===== src/rtl/alu_pkg.sv =====
// Shared definitions for the ALU front-end: opcodes, widths, FSM states.
package alu_pkg;

    localparam int OPND_W = 4;
    localparam int RES_W  = 5;
    localparam int OP_W   = 3;

    localparam logic [OP_W-1:0] OP_ADD  = 3'b000;
    localparam logic [OP_W-1:0] OP_SUB  = 3'b001;
    localparam logic [OP_W-1:0] OP_XOR  = 3'b010;
    localparam logic [OP_W-1:0] OP_AND  = 3'b011;
    localparam logic [OP_W-1:0] OP_OR   = 3'b100;
    localparam logic [OP_W-1:0] OP_INVT = 3'b101;
    localparam logic [OP_W-1:0] OP_IDLE = 3'b111;

    typedef enum logic [1:0] {
        IDLE = 2'd0,
        EXEC = 2'd1,
        RESP = 2'd2
    } state_t;

    function automatic logic op_is_legal(input logic [OP_W-1:0] op);
        return (op <= OP_INVT);
    endfunction

endpackage


===== src/rtl/alu_result_mux.sv =====
// Folds the per-operation ALU result buses into one 5-bit result plus flags.
module alu_result_mux
    import alu_pkg::*;
(
    input  logic [OP_W-1:0]   i_op,
    input  logic [RES_W-1:0]  i_add_result,
    input  logic [RES_W-1:0]  i_sub_result,
    input  logic [OPND_W-1:0] i_xor_result,
    input  logic [OPND_W-1:0] i_and_result,
    input  logic [OPND_W-1:0] i_or_result,
    input  logic [OPND_W-1:0] i_invt_result,
    output logic [RES_W-1:0]  o_result,
    output logic              o_zero,
    output logic              o_carry,
    output logic              o_err
);

    always_comb begin
        o_result = '0;
        o_carry  = 1'b0;
        o_err    = 1'b0;
        case (i_op)
            OP_ADD: begin
                o_result = i_add_result;
                o_carry  = i_add_result[RES_W-1];
            end
            OP_SUB: begin
                // Bit 4 of the modulo-32 difference is the borrow (a < b).
                o_result = i_sub_result;
                o_carry  = i_sub_result[RES_W-1];
            end
            OP_XOR:  o_result = {1'b0, i_xor_result};
            OP_AND:  o_result = {1'b0, i_and_result};
            OP_OR:   o_result = {1'b0, i_or_result};
            OP_INVT: o_result = {1'b0, i_invt_result};
            default: o_err    = 1'b1;
        endcase
        o_zero = (o_result == '0);
    end

endmodule


===== src/rtl/alu_op_sequencer.sv =====
// Sequential front-end for the combinational 4-bit ALU: request in, registered
// operands out, merged result and flags back over a response handshake.
module alu_op_sequencer
    import alu_pkg::*;
#(
    parameter logic [OP_W-1:0] IDLE_SEL = OP_IDLE
) (
    input  logic              clk,
    input  logic              rst,
    input  logic              in_valid,
    output logic              in_ready,
    input  logic [OPND_W-1:0] in_a,
    input  logic [OPND_W-1:0] in_b,
    input  logic [OP_W-1:0]   in_op,
    output logic [OPND_W-1:0] alu_a,
    output logic [OPND_W-1:0] alu_b,
    output logic [OP_W-1:0]   alu_select,
    input  logic [RES_W-1:0]  add_result,
    input  logic [RES_W-1:0]  sub_result,
    input  logic [OPND_W-1:0] xor_result,
    input  logic [OPND_W-1:0] and_result,
    input  logic [OPND_W-1:0] or_result,
    input  logic [OPND_W-1:0] invt_result,
    output logic              out_valid,
    input  logic              out_ready,
    output logic [RES_W-1:0]  out_result,
    output logic [OP_W-1:0]   out_op,
    output logic              out_zero,
    output logic              out_carry,
    output logic              out_err,
    output state_t            o_dbg_state
);

    // Handshakes: a transfer happens on a rising edge where valid and ready are
    // both high; valid never waits on ready, and the sender holds its payload
    // stable until that edge.

    state_t              r_state;
    state_t              w_next_state;
    logic                w_accept;
    logic                w_deliver;

    logic [OPND_W-1:0]   r_alu_a;
    logic [OPND_W-1:0]   r_alu_b;
    logic [OP_W-1:0]     r_alu_sel;
    logic [OP_W-1:0]     r_op;
    logic [RES_W-1:0]    r_result;
    logic [OP_W-1:0]     r_out_op;
    logic                r_zero;
    logic                r_carry;
    logic                r_err;

    logic [RES_W-1:0]    w_mux_result;
    logic                w_mux_zero;
    logic                w_mux_carry;
    logic                w_mux_err;

    always_ff @(posedge clk or posedge rst) begin
        if (rst) begin
            r_state <= IDLE;
        end else begin
            r_state <= w_next_state;
        end
    end

    always_comb begin
        w_next_state = r_state;
        w_accept     = 1'b0;
        w_deliver    = 1'b0;
        in_ready     = 1'b0;
        out_valid    = 1'b0;
        case (r_state)
            IDLE: begin
                in_ready = 1'b1;
                if (in_valid) begin
                    w_accept     = 1'b1;
                    w_next_state = EXEC;
                end
            end
            EXEC: begin
                w_next_state = RESP;
            end
            RESP: begin
                out_valid = 1'b1;
                if (out_ready) begin
                    w_deliver    = 1'b1;
                    w_next_state = IDLE;
                end
            end
            default: begin
                w_next_state = IDLE;
            end
        endcase
    end

    alu_result_mux u_result_mux (
        .i_op          (r_op),
        .i_add_result  (add_result),
        .i_sub_result  (sub_result),
        .i_xor_result  (xor_result),
        .i_and_result  (and_result),
        .i_or_result   (or_result),
        .i_invt_result (invt_result),
        .o_result      (w_mux_result),
        .o_zero        (w_mux_zero),
        .o_carry       (w_mux_carry),
        .o_err         (w_mux_err)
    );

    always_ff @(posedge clk or posedge rst) begin
        if (rst) begin
            r_alu_a   <= '0;
            r_alu_b   <= '0;
            r_alu_sel <= IDLE_SEL;
            r_op      <= '0;
            r_result  <= '0;
            r_out_op  <= '0;
            r_zero    <= 1'b0;
            r_carry   <= 1'b0;
            r_err     <= 1'b0;
        end else begin
            if (w_accept) begin
                r_alu_a   <= in_a;
                r_alu_b   <= in_b;
                r_op      <= in_op;
                // Illegal opcodes keep the ALU quiet; the mux flags them as errors.
                r_alu_sel <= op_is_legal(in_op) ? in_op : IDLE_SEL;
            end
            if (r_state == EXEC) begin
                r_result <= w_mux_result;
                r_out_op <= r_op;
                r_zero   <= w_mux_zero;
                r_carry  <= w_mux_carry;
                r_err    <= w_mux_err;
            end
            if (w_deliver) begin
                r_alu_sel <= IDLE_SEL;
            end
        end
    end

    assign alu_a       = r_alu_a;
    assign alu_b       = r_alu_b;
    assign alu_select  = r_alu_sel;
    assign out_result  = r_result;
    assign out_op      = r_out_op;
    assign out_zero    = r_zero;
    assign out_carry   = r_carry;
    assign out_err     = r_err;
    assign o_dbg_state = r_state;

endmodule


===== config.mk =====
export PLATFORM = asap7
export DESIGN_NAME = alu_op_sequencer
export DESIGN_NICKNAME = d
export VERILOG_FILES = /design/src/rtl/alu_pkg.sv /design/src/rtl/alu_result_mux.sv /design/src/rtl/alu_op_sequencer.sv
export SDC_FILE = /design/constraint.sdc
export NUM_CORES = 1
export LEC_CHECK = 0
export BUFFER_PORTS_ARGS = -buffer_cell BUFx4_ASAP7_75t_R
export CAP_MARGIN = 10
export CORE_MARGIN = 3
export CORE_UTILIZATION = 50
export CORNER = WC
export DETAILED_ROUTE_END_ITERATION = 10
export PLACE_DENSITY = 0.81
export SYNTH_ARGS = -nofsm -noshare
export SYNTH_HDL_FRONTEND = slang
export SYNTH_SLANG_ARGS = --single-unit

===== constraint.sdc =====
# times in ps, capacitances in fF
create_clock -name clk -period 560 [get_ports clk]
set_input_delay 112 -clock clk [delete_from_list [all_inputs] [get_ports clk]]
set_output_delay 112 -clock clk [all_outputs]
set_load 5 [all_outputs]

===== asap7_excerpts/config.mk =====
# Excerpt of asap7/config.mk
# The design's config.mk overrides what is set with ?=.
export DONT_USE_CELLS          = *x1p*_ASAP7* *xp*_ASAP7*
export DONT_USE_CELLS          += SDF* ICG*
export IO_PLACER_H             ?= M4
export IO_PLACER_V             ?= M5
export MIN_ROUTING_LAYER       ?= M2
export MIN_CLK_ROUTING_LAYER   ?= M4
export MAX_ROUTING_LAYER       ?= M7

===== asap7_excerpts/tech.lef =====
# Excerpt of asap7/lef/asap7_tech_1x_201209.lef
LAYER M1
  TYPE ROUTING ;
  DIRECTION VERTICAL ;
  PITCH 0.036 ;
  WIDTH 0.018 ;
END M1
LAYER M2
  TYPE ROUTING ;
  DIRECTION HORIZONTAL ;
  WIDTH 0.018 ;
  PITCH 0.045 0.036 ;
END M2
LAYER M3
  TYPE ROUTING ;
  DIRECTION VERTICAL ;
  PITCH 0.036 ;
  WIDTH 0.018 ;
END M3
LAYER M4
  TYPE ROUTING ;
  DIRECTION HORIZONTAL ;
  PITCH 0.048 ;
  WIDTH 0.024 ;
END M4
LAYER M5
  TYPE ROUTING ;
  DIRECTION VERTICAL ;
  PITCH 0.048 ;
  WIDTH 0.024 ;
END M5
LAYER M6
  TYPE ROUTING ;
  DIRECTION HORIZONTAL ;
  PITCH 0.064 ;
  WIDTH 0.032 ;
END M6
LAYER M7
  TYPE ROUTING ;
  DIRECTION VERTICAL ;
  PITCH 0.064 ;
  WIDTH 0.032 ;
  TYPE ROUTING ;
  DIRECTION VERTICAL ;
END M7
# Excerpt of asap7/lef/asap7sc7p5t_28_R_1x_220121a.lef
SITE asap7sc7p5t
  CLASS CORE ;
  SIZE 0.054 BY 0.270 ;
END asap7sc7p5t

===== asap7_excerpts/setRC.tcl =====
# Excerpt of asap7/setRC.tcl
# kohm/um and fF/um, for estimates until the routed wires are extracted.
set_layer_rc -layer M2 -resistance 4.62311E-02 -capacitance 1.84542E-01
set_layer_rc -layer M3 -resistance 3.63251E-02 -capacitance 1.53955E-01
set_layer_rc -layer M4 -resistance 2.03083E-02 -capacitance 1.89434E-01
set_layer_rc -layer M5 -resistance 1.93005E-02 -capacitance 1.71593E-01
set_layer_rc -layer M6 -resistance 1.18619E-02 -capacitance 1.76146E-01
set_layer_rc -layer M7 -resistance 1.25311E-02 -capacitance 1.47030E-01
set_wire_rc -signal -resistance 3.23151E-02 -capacitance 1.73323E-01
set_wire_rc -clock -resistance 5.13971E-02 -capacitance 1.44549E-01

===== asap7_excerpts/cells.lib =====
/* Excerpt of the cell library that the flow read, with its values unchanged. Cells: for some kinds
   of gate, the type with the most total area after synthesis (run 1). It also covers part of the
   worst setup path after layout (run 1). Delay tables are given for some arcs of that path, cut to
   the rows and columns near its slews and loads. Further tables are examples, with their first few
   index points only. Units and nominal conditions, the same in each file, are given once. Other
   cells, attributes and tables are omitted. */
/* asap7/lib/NLDM/asap7sc7p5t_AO_RVT_SS_nldm_211120.lib.gz */
library (asap7sc7p5t_AO_RVT_SS_nldm_211120) {
  delay_model : table_lookup;
  capacitive_load_unit (1,ff);
  leakage_power_unit : "1pW";
  time_unit : "1ps";
  voltage_unit : "1V";
  nom_temperature : 100;
  nom_voltage : 0.63;
  operating_conditions (PVT_0P63V_100C) {
    process : 1;
    temperature : 100;
    voltage : 0.63;
  }
  power_lut_template (power_template_7x7_x1) {
    variable_1 : input_transition_time;
    variable_2 : total_output_net_capacitance;
  }
  cell (AO21x1_ASAP7_75t_R) {
    area : 0.08748;
    leakage_power () {
      value : 1595.57;
    }
    pin (Y) {
      direction : output;
      function : "(A1 * A2) + (B)";
      max_capacitance : 46.08;
      internal_power () {
        related_pin : "B";
        when : "(!A1 * !A2)";
        rise_power (power_template_7x7_x1) {
          index_1 ("5, 10");
          index_2 ("0.72, 1.44, 2.88");
          values ( \
            "0.0825674, 0.085276, 0.087346", \
            "0.0801757, 0.0829891, 0.0852547" \
          );
        }
      }
    }
    pin (A1) {
      direction : input;
      capacitance : 0.514506;
      rise_capacitance : 0.514506;
      fall_capacitance : 0.50706;
    }
    pin (A2) {
      direction : input;
      capacitance : 0.528252;
      rise_capacitance : 0.528014;
      fall_capacitance : 0.528252;
    }
    pin (B) {
      direction : input;
      capacitance : 0.529141;
      rise_capacitance : 0.525341;
      fall_capacitance : 0.529141;
    }
  }
}
/* asap7/lib/NLDM/asap7sc7p5t_INVBUF_RVT_SS_nldm_220122.lib.gz */
library (asap7sc7p5t_INVBUF_RVT_SS_nldm_211120) {
  lu_table_template (delay_template_7x7_x1) {
    variable_1 : input_net_transition;
    variable_2 : total_output_net_capacitance;
  }
  cell (BUFx4_ASAP7_75t_R) {
    area : 0.10206;
    pin (Y) {
      direction : output;
      function : "A";
      max_capacitance : 184.32;
      timing () {
        related_pin : "A";
        timing_sense : positive_unate;
        timing_type : combinational;
        cell_fall (delay_template_7x7_x1) {
          index_1 ("40, 80");
          index_2 ("2.88, 5.76");
          values ( \
            "52.3152, 57.8161", \
            "66.2139, 71.813" \
          );
        }
      }
    }
    pin (A) {
      direction : input;
      capacitance : 0.511385;
      rise_capacitance : 0.511385;
      fall_capacitance : 0.510635;
    }
  }
}
/* asap7/lib/NLDM/asap7sc7p5t_OA_RVT_SS_nldm_211120.lib.gz */
library (asap7sc7p5t_OA_RVT_SS_nldm_211120) {
  cell (OA21x2_ASAP7_75t_R) {
    area : 0.10206;
    leakage_power () {
      value : 2495.68;
    }
    pin (Y) {
      direction : output;
      function : "(A1 * B) + (A2 * B)";
      max_capacitance : 92.16;
    }
    pin (A1) {
      direction : input;
      capacitance : 0.513005;
      rise_capacitance : 0.508331;
      fall_capacitance : 0.513005;
    }
    pin (A2) {
      direction : input;
      capacitance : 0.542924;
      rise_capacitance : 0.542924;
      fall_capacitance : 0.542145;
    }
    pin (B) {
      direction : input;
      capacitance : 0.531608;
      rise_capacitance : 0.531608;
      fall_capacitance : 0.525547;
    }
  }
}
/* asap7/lib/NLDM/asap7sc7p5t_SEQ_RVT_SS_nldm_220123.lib */
library (asap7sc7p5t_SEQ_RVT_SS_nldm_220123) {
  lu_table_template (delay_template_7x7) {
    variable_1 : input_net_transition;
    variable_2 : total_output_net_capacitance;
  }
  power_lut_template (passive_power_template_7x1) {
    variable_1 : input_transition_time;
  }
  cell (DFFASRHQNx1_ASAP7_75t_R) {
    area : 0.37908;
    leakage_power () {
      value : 4004.39;
    }
    pin (QN) {
      direction : output;
      function : "IQN";
      max_capacitance : 46.08;
      timing () {
        related_pin : "CLK";
        timing_sense : non_unate;
        timing_type : rising_edge;
        cell_fall (delay_template_7x7) {
          index_1 ("40, 80");
          index_2 ("2.88, 5.76");
          values ( \
            "116.347, 136.878", \
            "127.4, 147.952" \
          );
        }
      }
    }
    pin (CLK) {
      direction : input;
      capacitance : 0.433982;
      rise_capacitance : 0.433982;
      fall_capacitance : 0.433396;
      internal_power () {
        when : "(!D * !RESETN * !SETN * !QN)";
        rise_power (passive_power_template_7x1) {
          index_1 ("5, 10");
          values ( \
            "0.212268, 0.210696" \
          );
        }
      }
    }
    pin (D) {
      direction : input;
      capacitance : 0.527811;
      rise_capacitance : 0.527811;
      fall_capacitance : 0.521693;
    }
    pin (RESETN) {
      direction : input;
      capacitance : 0.704025;
      rise_capacitance : 0.704025;
      fall_capacitance : 0.701066;
    }
    pin (SETN) {
      direction : input;
      capacitance : 1.02641;
      rise_capacitance : 1.02641;
      fall_capacitance : 1.0259;
    }
    ff (IQN,IQNN) {
      clear : "!SETN";
      clocked_on : "CLK";
      next_state : "!D";
      preset : "!RESETN";
    }
  }
}
/* asap7/lib/NLDM/asap7sc7p5t_SIMPLE_RVT_SS_nldm_211120.lib.gz */
library (asap7sc7p5t_SIMPLE_RVT_SS_nldm_211120) {
  lu_table_template (delay_template_7x7_x1) {
    variable_1 : input_net_transition;
    variable_2 : total_output_net_capacitance;
  }
  cell (AND2x2_ASAP7_75t_R) {
    area : 0.08748;
    pin (Y) {
      direction : output;
      function : "(A * B)";
      max_capacitance : 92.16;
      timing () {
        related_pin : "B";
        timing_sense : positive_unate;
        timing_type : combinational;
        cell_fall (delay_template_7x7_x1) {
          index_1 ("40, 80");
          index_2 ("5.76, 11.52, 23.04");
          values ( \
            "53.4123, 67.8477, 96.0312", \
            "65.2995, 79.9126, 107.983" \
          );
        }
      }
    }
    pin (A) {
      direction : input;
      capacitance : 0.447496;
      rise_capacitance : 0.447496;
      fall_capacitance : 0.437154;
    }
    pin (B) {
      direction : input;
      capacitance : 0.490388;
      rise_capacitance : 0.489888;
      fall_capacitance : 0.490388;
    }
  }
}

# Cells and area after synthesis (run 1), for the excerpt's cell types
[synth_cell_usage] cell_type="DFFASRHQNx1" count=26 area_um2=9.856
[synth_cell_usage] cell_type="AO21x1" count=24 area_um2=2.100
[synth_cell_usage] cell_type="OA21x2" count=16 area_um2=1.633
[synth_cell_usage] cell_type="AND2x2" count=14 area_um2=1.225
[synth_cell_usage] cell_type="other types (19)" count=80 area_um2=6.401
[synth_cell_usage] cell_type="all cells" count=160 area_um2=21.214

# Worst setup path after layout (run 1), arc by arc
# Extracted parasitics: loads include the wires, and delays are computed at the effective capacitance, not at the whole load.
[layout_launch] kind="reg2out" launch_clock_arrival_ps=75.1
[layout_path_arcs] cell_type="DFFASRHQNx1" arc="CLK to QN" edge_in_out="rise to fall" input_wire_delay_ps=0.0 input_transition_ps=69.2 fanout=7 output_load_fF=4.49 cell_delay_ps=135.7
[layout_path_arcs] cell_type="AND2x2" arc="B to Y" edge_in_out="fall to fall" input_wire_delay_ps=0.5 input_transition_ps=78.8 fanout=14 output_load_fF=9.98 cell_delay_ps=74.3
[layout_path_arcs] cell_type="BUFx4" arc="A to Y" edge_in_out="fall to fall" input_wire_delay_ps=2.6 input_transition_ps=62.6 fanout=1 output_load_fF=5.35 cell_delay_ps=64.5
[layout_path_end] arrival_time_ps=353.6 t_required_ps=448.0 setup_slack_ps=94.4

==> results.md, run 1 <==
* Result of the run: finished clean
* Buffers on Ports at 66
* Layout Area Growth over Synthesis at 41.1%
* Number of sinks driven by the clock tree at 26
* Post-CTS setup buffer count at 0
* Clock latency on the worst-skew pair at 75 ps
* Area of the mapped netlist at 21.2 sq um
* Remaining global-route overflow at 0
* Worst IR drop on VDD at 2790 uV
* Setup tns final at 0 ps
* Cell at the slowest stage of the critical path: DFFASRHQNx1
* Type of the most critical hold path: in -> reg
* Overall track demand over capacity in global routing at 4.63%
* Arrival time of data at the critical path endpoint at 354 ps
* Count of distinct cell types in the synthesized netlist at 23
* Critical path class: reg -> out
* Max-cap violations at 0
* Launching element type of the critical path: flip-flop
* Root buffer cell: BUFx2
* Sequential Area at 9.86 sq um
* Final weighted congestion of routability-driven global placement at 0.491
* Synth Register Bits at 26
* Power Internal at 0.164 mW
* Number of hold-slack violations in the final timing report at 0
* Leakage at 313 nW
* Number of placed I/O pins at 67
* Final Max Slew Viols at 0
* Combined buffer and inverter count along the critical path at 1
* Count of unresolved DRC violations after routing at 0
* Proportion of layout cells with a drive suffix above 1 at 44.1%
* Number of placement rows at 23
* Hold_buf cts at 0
* Final net count at 289
* Syn Inst Count at 160
* # resized after CTS at 0
* RSZ-0062 raised after global routing: no
* Setup violation total in the final timing report at 0
* Number of antenna-violating nets in the routed design at 0
* Die ar. at 157 sq um
* Routing usage on M3 at 8.79%
* Number of buffers between clock root and the deepest sink at 2
* Fill cells at 221
* Critical path endpoint: in_ready
* Launch point of the worst reg-to-reg path: r_op[1]
* Post-layout worst setup margin at 94.4 ps
* Count of routing violations after the opening detailed-route iteration at 73
* Area of the core at 40.2 sq um
* Slew of the pin with the lowest slew margin at 172 ps
* Period utilization at 83.1%
* Worst reg2reg setup slack at 120 ps
* Via count normalized by instance count at 5.92
* Number of warnings printed during yosys synthesis at 1
* Global-route M2 utilization at 7.34%
* End of the worst register-to-register path: out_zero
* Wire length per cell at 2.01 um
* Net switching component of the power at 0.124 mW
* Setup crit start: o_dbg_state[0]
* Most congested layer reported by global routing: M3
* Cell class contributing the biggest share of worst-path delay: flip-flops
* Sequential group share of total power at 31.6%
* First-pass detailed-route iteration total at 4
* Post-Syn Area per Cell at 0.133 sq um
* Largest net degree at the start of global routing at 27
* Required time at the worst-slack endpoint at 448 ps
* Worst-path maximum fanout at 14
* Initial core utilization at 52.7%
* Switching share of power at 43.0%
* F_max at 2150 MHz
* Share of total power in combinational logic at 62.2%
* Critical Path, Cell by Cell: AND2x2 > BUFx4
* Clock buffers created by TritonCTS at 3
* Reg2reg path depth at 5
* Multi-input gate area in the final layout at 9.16 sq um
* Chip width at 12.5 um
* CP endpoint kind: output pin
* Shortest period the worst path allows at 466 ps
* Levels on crit path at 2
* TritonCTS clock tree: done
* Total via count after detailed routing at 1,734
* Sequential-to-total area share from yosys stat at 46.5%
* Vertical die dimension at 12.5 um
* Skew final at 8.01 ps
* First-pass GRT wire length at 900 um
* Part of the power in the clock network at 6.2%
* Number of H-tree branching levels at 1
* Vias in the first global route at 1,818
* N_diodes at 0
* Clock transition time at the flip-flop clock pins of the worst setup and hold paths at 69 ps
* Relative max-transition margin at 46.1%
* HPWL after DPL at 518 um
* Power Density at 9630 nW/um^2
* Largest stage delay on the critical path at 136 ps
* Wirelength, routed at 590 um
* Global routing usage on M4 at 2.93%
* Post-placement setup slack at 125 ps
==> registers in the layout (all words and copies together), names as in the netlist <==
| name | count |
|---|---|
| out_zero | 1 |
| alu_b | 4 |
| out_err | 1 |
| out_op | 3 |
| o_dbg_state | 2 |
| alu_select | 3 |
| alu_a | 4 |
| out_result | 5 |
| r_op | 3 |
==> cells by family (layout without fill, tap and decap cells) <==
kind of cell / after synthesis / in the layout / synth area share (%)
other cells: 1 / 26 / 0.206
flops: 26 / 26 / 46.5
simple gates: 40 / 40 / 17.7
compound gates: 54 / 54 / 25.4
buf+inv: 39 / 101 / 10.2
==> placed cells by master, fill, tap and decap left out, drive strengths merged, types with 2 or more instances in the layout <==
master / n
AO32: 5
OR3: 8
INV: 32
DFFASRHQN: 26
AND3: 5
BUF: 69
NAND2: 2
AO21: 24
OA21: 16
AOI21: 5
AND4: 4
OAI21: 2
AND2: 15
NOR3: 2
OR2: 3
TIEHI: 26
==> layout make-up <==
type | instances | area share, %
flip-flops and latches | 26 | 32.9
clock inverters | 1 | 0.244
multi-input cells | 94 | 30.6
repair buffers | 66 | 22.5
tie cells | 26 | 3.80
well taps | 46 | 4.48
inverters | 31 | 4.72
clock buffers | 3 | 0.731
==> routing by layer <==
layer,routed length (um),vias up
M1,-,676
M2,158,874
M3,251,131
M4,79,53
M5,100,0
M6,0,0
M7,0,-
==> power by group through the flow <==
stage / Combinational (mW) / Sequential (mW) / Clock, mW
after CTS: 0.182 / 0.0909 / 0.0183
after global placement: 0.181 / 0.0921 / 0
after floorplan: 0.141 / 0.0847 / 0
after detailed placement: 0.181 / 0.0924 / 0
final: 0.179 / 0.0910 / 0.0180
after global routing: 0.188 / 0.0925 / 0.0195
==> stage by stage <==
step / instance area [sq um] / utilization, % / power, mW / hold slack [ps] / cells
after floorplan: 22.3 / - / 0.226 / 79.0 / 185
after global placement: 29.6 / 73.7 / 0.273 / 83.2 / 289
after detailed placement: 29.6 / 73.7 / 0.274 / 83.5 / 289
after CTS: 29.9 / 74.4 / 0.291 / 67.4 / 293
after global routing: 29.9 / 74.4 / 0.301 / 62.1 / 293
final: 29.9 / 74.4 / 0.288 / 68.2 / 293
==> how the worst min path moves through the flow <==
stage	end	from	cells after the start	slack, ps
finish	alu_a[3]	in_a[3]	2	68
global route	alu_b[2]	in_b[2]	2	62
CTS	alu_b[2]	in_b[2]	2	67
detailed placement	out_err	out_err	1	83
global placement	out_err	out_err	1	83
floorplan	out_err	out_err	1	79
==> synthesized netlist by cell type (all sizes together) <==
master	count	share of area (%)
INV	31	6.6
DFFASRHQN	26	46
AO21	24	9.9
OA21	16	7.7
AND2	15	6.5
BUF	8	3.6
OR3	8	3.3
AND3	5	2.1
AO32	5	2.7
AOI21	5	2.7
AND4	4	1.9
OR2	3	1.2
NAND2	2	0.82
NOR3	2	1.5
OAI21	2	1.1
AOI22	1	0.69
NOR2	1	0.41
OA211	1	0.55
TIEHI	1	0.21
Note: power is estimated with default switching activity, not from simulation.
==> inputs of run 2 (changes only) <==
--- a/config.mk
+++ b/config.mk
@@ -8,10 +8,10 @@
 export BUFFER_PORTS_ARGS = -buffer_cell BUFx4_ASAP7_75t_R
 export CAP_MARGIN = 10
 export CORE_MARGIN = 3
-export CORE_UTILIZATION = 50
+export CORE_UTILIZATION = 49
 export CORNER = WC
 export DETAILED_ROUTE_END_ITERATION = 10
-export PLACE_DENSITY = 0.81
+export PLACE_DENSITY = 0.8
 export SYNTH_ARGS = -nofsm -noshare
 export SYNTH_HDL_FRONTEND = slang
 export SYNTH_SLANG_ARGS = --single-unit
==> constraint.sdc (replaced) <==
# times in ps, capacitances in fF
create_clock -name clk -period 440 [get_ports clk]
set_input_delay 88 -clock clk [delete_from_list [all_inputs] [get_ports clk]]
set_output_delay 88 -clock clk [all_outputs]
set_load 5 [all_outputs]
==> results.md, run 2 (synthesis results as in run 1) <==
* Arrival time of data at the critical path endpoint at 329 ps
* RSZ-0062 raised after global routing: no
* HPWL after DPL at 525 um
* Proportion of layout cells with a drive suffix above 1 at 44.8%
* Buffers on Ports at 66
* Required time at the worst-slack endpoint at 352 ps
* Combined buffer and inverter count along the critical path at 2
* Routed M4 length at 66 um
* Max reg flops at 5
* Number of hold-slack violations in the final timing report at 0
* Most common library cell in the layout ignoring fill and taps: BUFx4
* Worst-path maximum fanout at 6
* Critical Path, Cell by Cell: INVx1 > AND2x2 > BUFx4
* Reg2reg path depth at 5
* Largest net degree at the start of global routing at 27
* Worst reg2reg setup slack at 51 ps
* TritonCTS clock tree: done
* First-pass GRT wire length at 934 um
* Via count normalized by instance count at 5.89
* Clock latency on the worst-skew pair at 74 ps
* F_max at 2400 MHz
* Count of routing violations after the opening detailed-route iteration at 28
* Die ar. at 158 sq um
* Top library cells by usage in the layout, fill and taps aside: BUFx4 (66), INVx1 (27), DFFASRHQNx1 (26), TIEHIx1 (26), AO21x1 (24)
* Power Density at 12,400 nW/um^2
* Wire length per cell at 2.04 um
* Result of the run: finished clean
* Initial core utilization at 52.3%
* CP endpoint kind: output pin
* Number of antenna-violating nets in the routed design at 0
* Launching element type of the critical path: flip-flop
* Total via count after detailed routing at 1,744
* Number of buffers between clock root and the deepest sink at 2
* Overall track demand over capacity in global routing at 4.59%
* Chip width at 12.6 um
* Setup violation total in the final timing report at 0
* Number of sinks driven by the clock tree at 26
* Fill cells at 234
* Wirelength, routed at 604 um
* Type of the most critical hold path: in -> reg
* Number of H-tree branching levels at 1
* Number of placed I/O pins at 67
* Worst IR drop on VDD at 4810 uV
* First-pass detailed-route iteration total at 2
* N_diodes at 0
* Remaining global-route overflow at 0
* Final weighted congestion of routability-driven global placement at 0.492
* Slew of the pin with the lowest slew margin at 174 ps
* Layout Area Growth over Synthesis at 42.6%
* Largest stage delay on the critical path at 121 ps
* Shortest period the worst path allows at 417 ps
* Final Max Slew Viols at 0
* Clock transition time at the flip-flop clock pins of the worst setup and hold paths at 66 ps
* Clock buffers created by TritonCTS at 3
* Relative max-transition margin at 45.6%
* Total Power Consumption at 0.374 mW
* Cell at the slowest stage of the critical path: DFFASRHQNx1
* Leakage at 318 nW
* Max-cap violations at 0
* Cell class contributing the biggest share of worst-path delay: flip-flops
* Final net count at 292
* Area of the core at 40.6 sq um
* # resized after CTS at 0
* Root buffer cell: BUFx2
* Vertical die dimension at 12.6 um
* Vias in the first global route at 1,721
* Final hold slack at 45.6 ps
* Period utilization at 94.7%
* Hold_buf cts at 0
* Hold Crit Depth at 2
* Post-CTS setup buffer count at 0
* Setup tns final at 0 ps
* Count of unresolved DRC violations after routing at 0
* Levels on crit path at 3
* M3 WL at 280 um
* Detailed-routing wirelength on M2 at 169 um
* Skew final at 8.32 ps
* Number of placement rows at 23
* Critical path class: reg -> out
run 2: power breakdown:
| part | switching (mW) | leakage [nW] | internal [mW] |
|---|---|---|---|
| clock network | 0.0155 | 6.13 | 0.0115 |
| registers | 0.0180 | 67.0 | 0.0941 |
| logic | 0.124 | 245 | 0.110 |
run 2: through the flow:
step,worst slack [ps],utilization (%),instances,instance area (sq um)
after floorplan,54.0,-,185,22.3
after global placement,61.8,73.6,292,29.9
after detailed placement,56.6,73.6,292,29.9
after CTS,21.3,74.6,296,30.3
after global routing,7.45,74.6,296,30.3
final,23.5,74.6,296,30.3
run 2: area by class of cell:
cell class / count / area [sq um] / share of cell area (%)
timing repair buffer: 69 / 6.95 / 23.0
multi-input combinational: 94 / 9.16 / 30.3
inverter: 31 / 1.41 / 4.67
tap: 46 / 1.34 / 4.43
sequential: 26 / 9.86 / 32.6
clock buffer: 4 / 0.394 / 1.30
tie: 26 / 1.14 / 3.76
run 2: worst paths after layout:
check | startpoint | endpoint
max | o_dbg_state[1] | out_valid
min | in_b[1] | alu_b[1]
max reg2reg | r_op[0] | out_zero
min reg2reg | out_err | out_err
max in group asynchronous | rst | alu_select[2]
min in group asynchronous | rst | alu_a[3]
run 2: layer usage:
metal | part of all wire, % | GRT usage, %
M7 | 0 | 0
M6 | 0 | 0
M5 | 14 | 3.59
M4 | 11 | 2.48
M3 | 46 | 9.08
M2 | 28 | 7.50
==> inputs of run 3 (changes only) <==
--- a/config.mk
+++ b/config.mk
@@ -12,6 +12,7 @@
 export CORNER = WC
 export DETAILED_ROUTE_END_ITERATION = 10
 export PLACE_DENSITY = 0.8
+export RECOVER_POWER = 50
 export SYNTH_ARGS = -nofsm -noshare
 export SYNTH_HDL_FRONTEND = slang
 export SYNTH_SLANG_ARGS = --single-unit
==> results.md, run 3 (synthesis results as in run 1) <==
* Result of the run: complete, but fails checks
* Violations in the final reports: slew limit
* First-pass detailed-route iteration total at 2
* Wirelength, routed at 604 um
* Total via count after detailed routing at 1,744
* Final weighted congestion of routability-driven global placement at 0.492
* Wire length per cell at 2.04 um
* Count of routing violations after the opening detailed-route iteration at 28
* Critical path class: reg -> out
* Vertical die dimension at 12.6 um
* Global-route M2 utilization at 7.50%
* Most congested layer reported by global routing: M3
* Layout Area Growth over Synthesis at 42.5%
* Number of sinks driven by the clock tree at 26
* Post-placement setup slack at 56.6 ps
* Post-layout worst setup margin at 23.6 ps
* Die ar. at 158 sq um
* Start point of the worst min-delay path: in_b[1]
* Fill cells at 235
* Number of placement rows at 23
* Vias in the first global route at 1,721
* Largest net degree at the start of global routing at 27
* F_max at 2400 MHz
* Clock transition time at the flip-flop clock pins of the worst setup and hold paths at 66 ps
* Proportion of layout cells with a drive suffix above 1 at 44.0%
* Chip width at 12.6 um
* Worst IR drop on VDD at 4820 uV
* Shortest period the worst path allows at 416 ps
* # resized after CTS at 0
* Power Density at 12,400 nW/um^2
* Post-CTS setup buffer count at 0
* Buffers on Ports at 66
* Period utilization at 94.6%
* HPWL after DPL at 525 um
* Launching element type of the critical path: flip-flop
* Clock latency on the worst-skew pair at 74 ps
* Count of unresolved DRC violations after routing at 0
* Number of buffers between clock root and the deepest sink at 2
* Largest stage delay on the critical path at 121 ps
* Type of the most critical hold path: in -> reg
* Number of antenna-violating nets in the routed design at 0
* Top library cells by usage in the layout, fill and taps aside: BUFx4 (66), INVx1 (29), DFFASRHQNx1 (26), TIEHIx1 (26), AO21x1 (24)
* Relative max-transition margin at -6.06%
* Via count normalized by instance count at 5.89
* Slew of the pin with the lowest slew margin at 339 ps
* RSZ-0062 raised after global routing: no
* Hold Crit Depth at 2
* Reg2reg path depth at 5
* Number of placed I/O pins at 67
* Setup tns final at 0 ps
* Max reg flops at 5
* Number of hold-slack violations in the final timing report at 0
* N_diodes at 0
* Root buffer cell: BUFx2
* Final Max Slew Viols at 27
* Final core utilization at 74.5%
* Critical Path, Cell by Cell: INVx1 > AND2x2 > BUFx4
* Skew final at 8.32 ps
* Most common library cell in the layout ignoring fill and taps: BUFx4
* First-pass GRT wire length at 934 um
* Area of the core at 40.6 sq um
* End of the worst register-to-register path: out_zero
* Leakage at 317 nW
* Number of H-tree branching levels at 1
* Routing usage on M3 at 9.08%
* Worst reg2reg setup slack at 51 ps
* Initial core utilization at 52.3%
* Worst-path maximum fanout at 6
* Cell at the slowest stage of the critical path: DFFASRHQNx1
* Launch point of the worst reg-to-reg path: r_op[0]
* Final net count at 292
* Max-cap violations at 0
* Clock buffers created by TritonCTS at 3
* Hold_buf cts at 0
* Setup violation total in the final timing report at 0
* Arrival time of data at the critical path endpoint at 328 ps
* Remaining global-route overflow at 0
* Overall track demand over capacity in global routing at 4.59%
* TritonCTS clock tree: done
* Sink of the worst hold path: alu_b[1]
* CP endpoint kind: output pin
* Required time at the worst-slack endpoint at 352 ps
* Global routing usage on M4 at 2.48%
## run 3: worst max path at each step
| stage | from | endpoint | depth (start not counted) |
|---|---|---|---|
| after floorplan | o_dbg_state[0] | out_zero | 6 |
| after global placement | r_op[0] | out_zero | 5 |
| after detailed placement | r_op[0] | out_zero | 5 |
| after CTS | o_dbg_state[1] | out_valid | 3 |
| after global routing | o_dbg_state[1] | out_valid | 3 |
| final | o_dbg_state[1] | out_valid | 3 |
## run 3: cell type report
type	instances	area (sq um)	area share (%)
Sequential cell	26	9.86	32.6
Multi-Input combinational cell	94	9.16	30.3
Timing Repair Buffer	69	6.95	23.0
Inverter	31	1.39	4.58
Tap cell	46	1.34	4.44
Tie cell	26	1.14	3.76
Clock buffer	4	0.394	1.30
## run 3: critical path, delay by kind of cell (launching register included)
| family | cells | cell delay [ps] |
|---|---|---|
| flops | 1 | 121 |
| buf+inv | 2 | 91 |
| simple gates | 1 | 41 |
## run 3: through the flow
stage	hold slack [ps]	power [mW]	instance area, sq um	std cells
after floorplan	79.0	0.288	22.3	185
after global placement	82.6	0.349	29.9	292
after detailed placement	83.1	0.351	29.9	292
after CTS	44.8	0.377	30.3	296
after global routing	37.4	0.390	30.2	296
final	45.6	0.374	30.2	296
## run 3: power by group
part	switching, mW	internal [mW]
sequential	0.0178	0.0942
clock	0.0155	0.0115
combinational	0.124	0.110
## run 3: routing by layer
metal	part of all wire, %	up-vias	wire (um)
M3	46	113	280
M7	0	-	0
M4	11	59	66
M6	0	0	0
M2	28	890	169
M5	14	0	86
M1	-	682	-
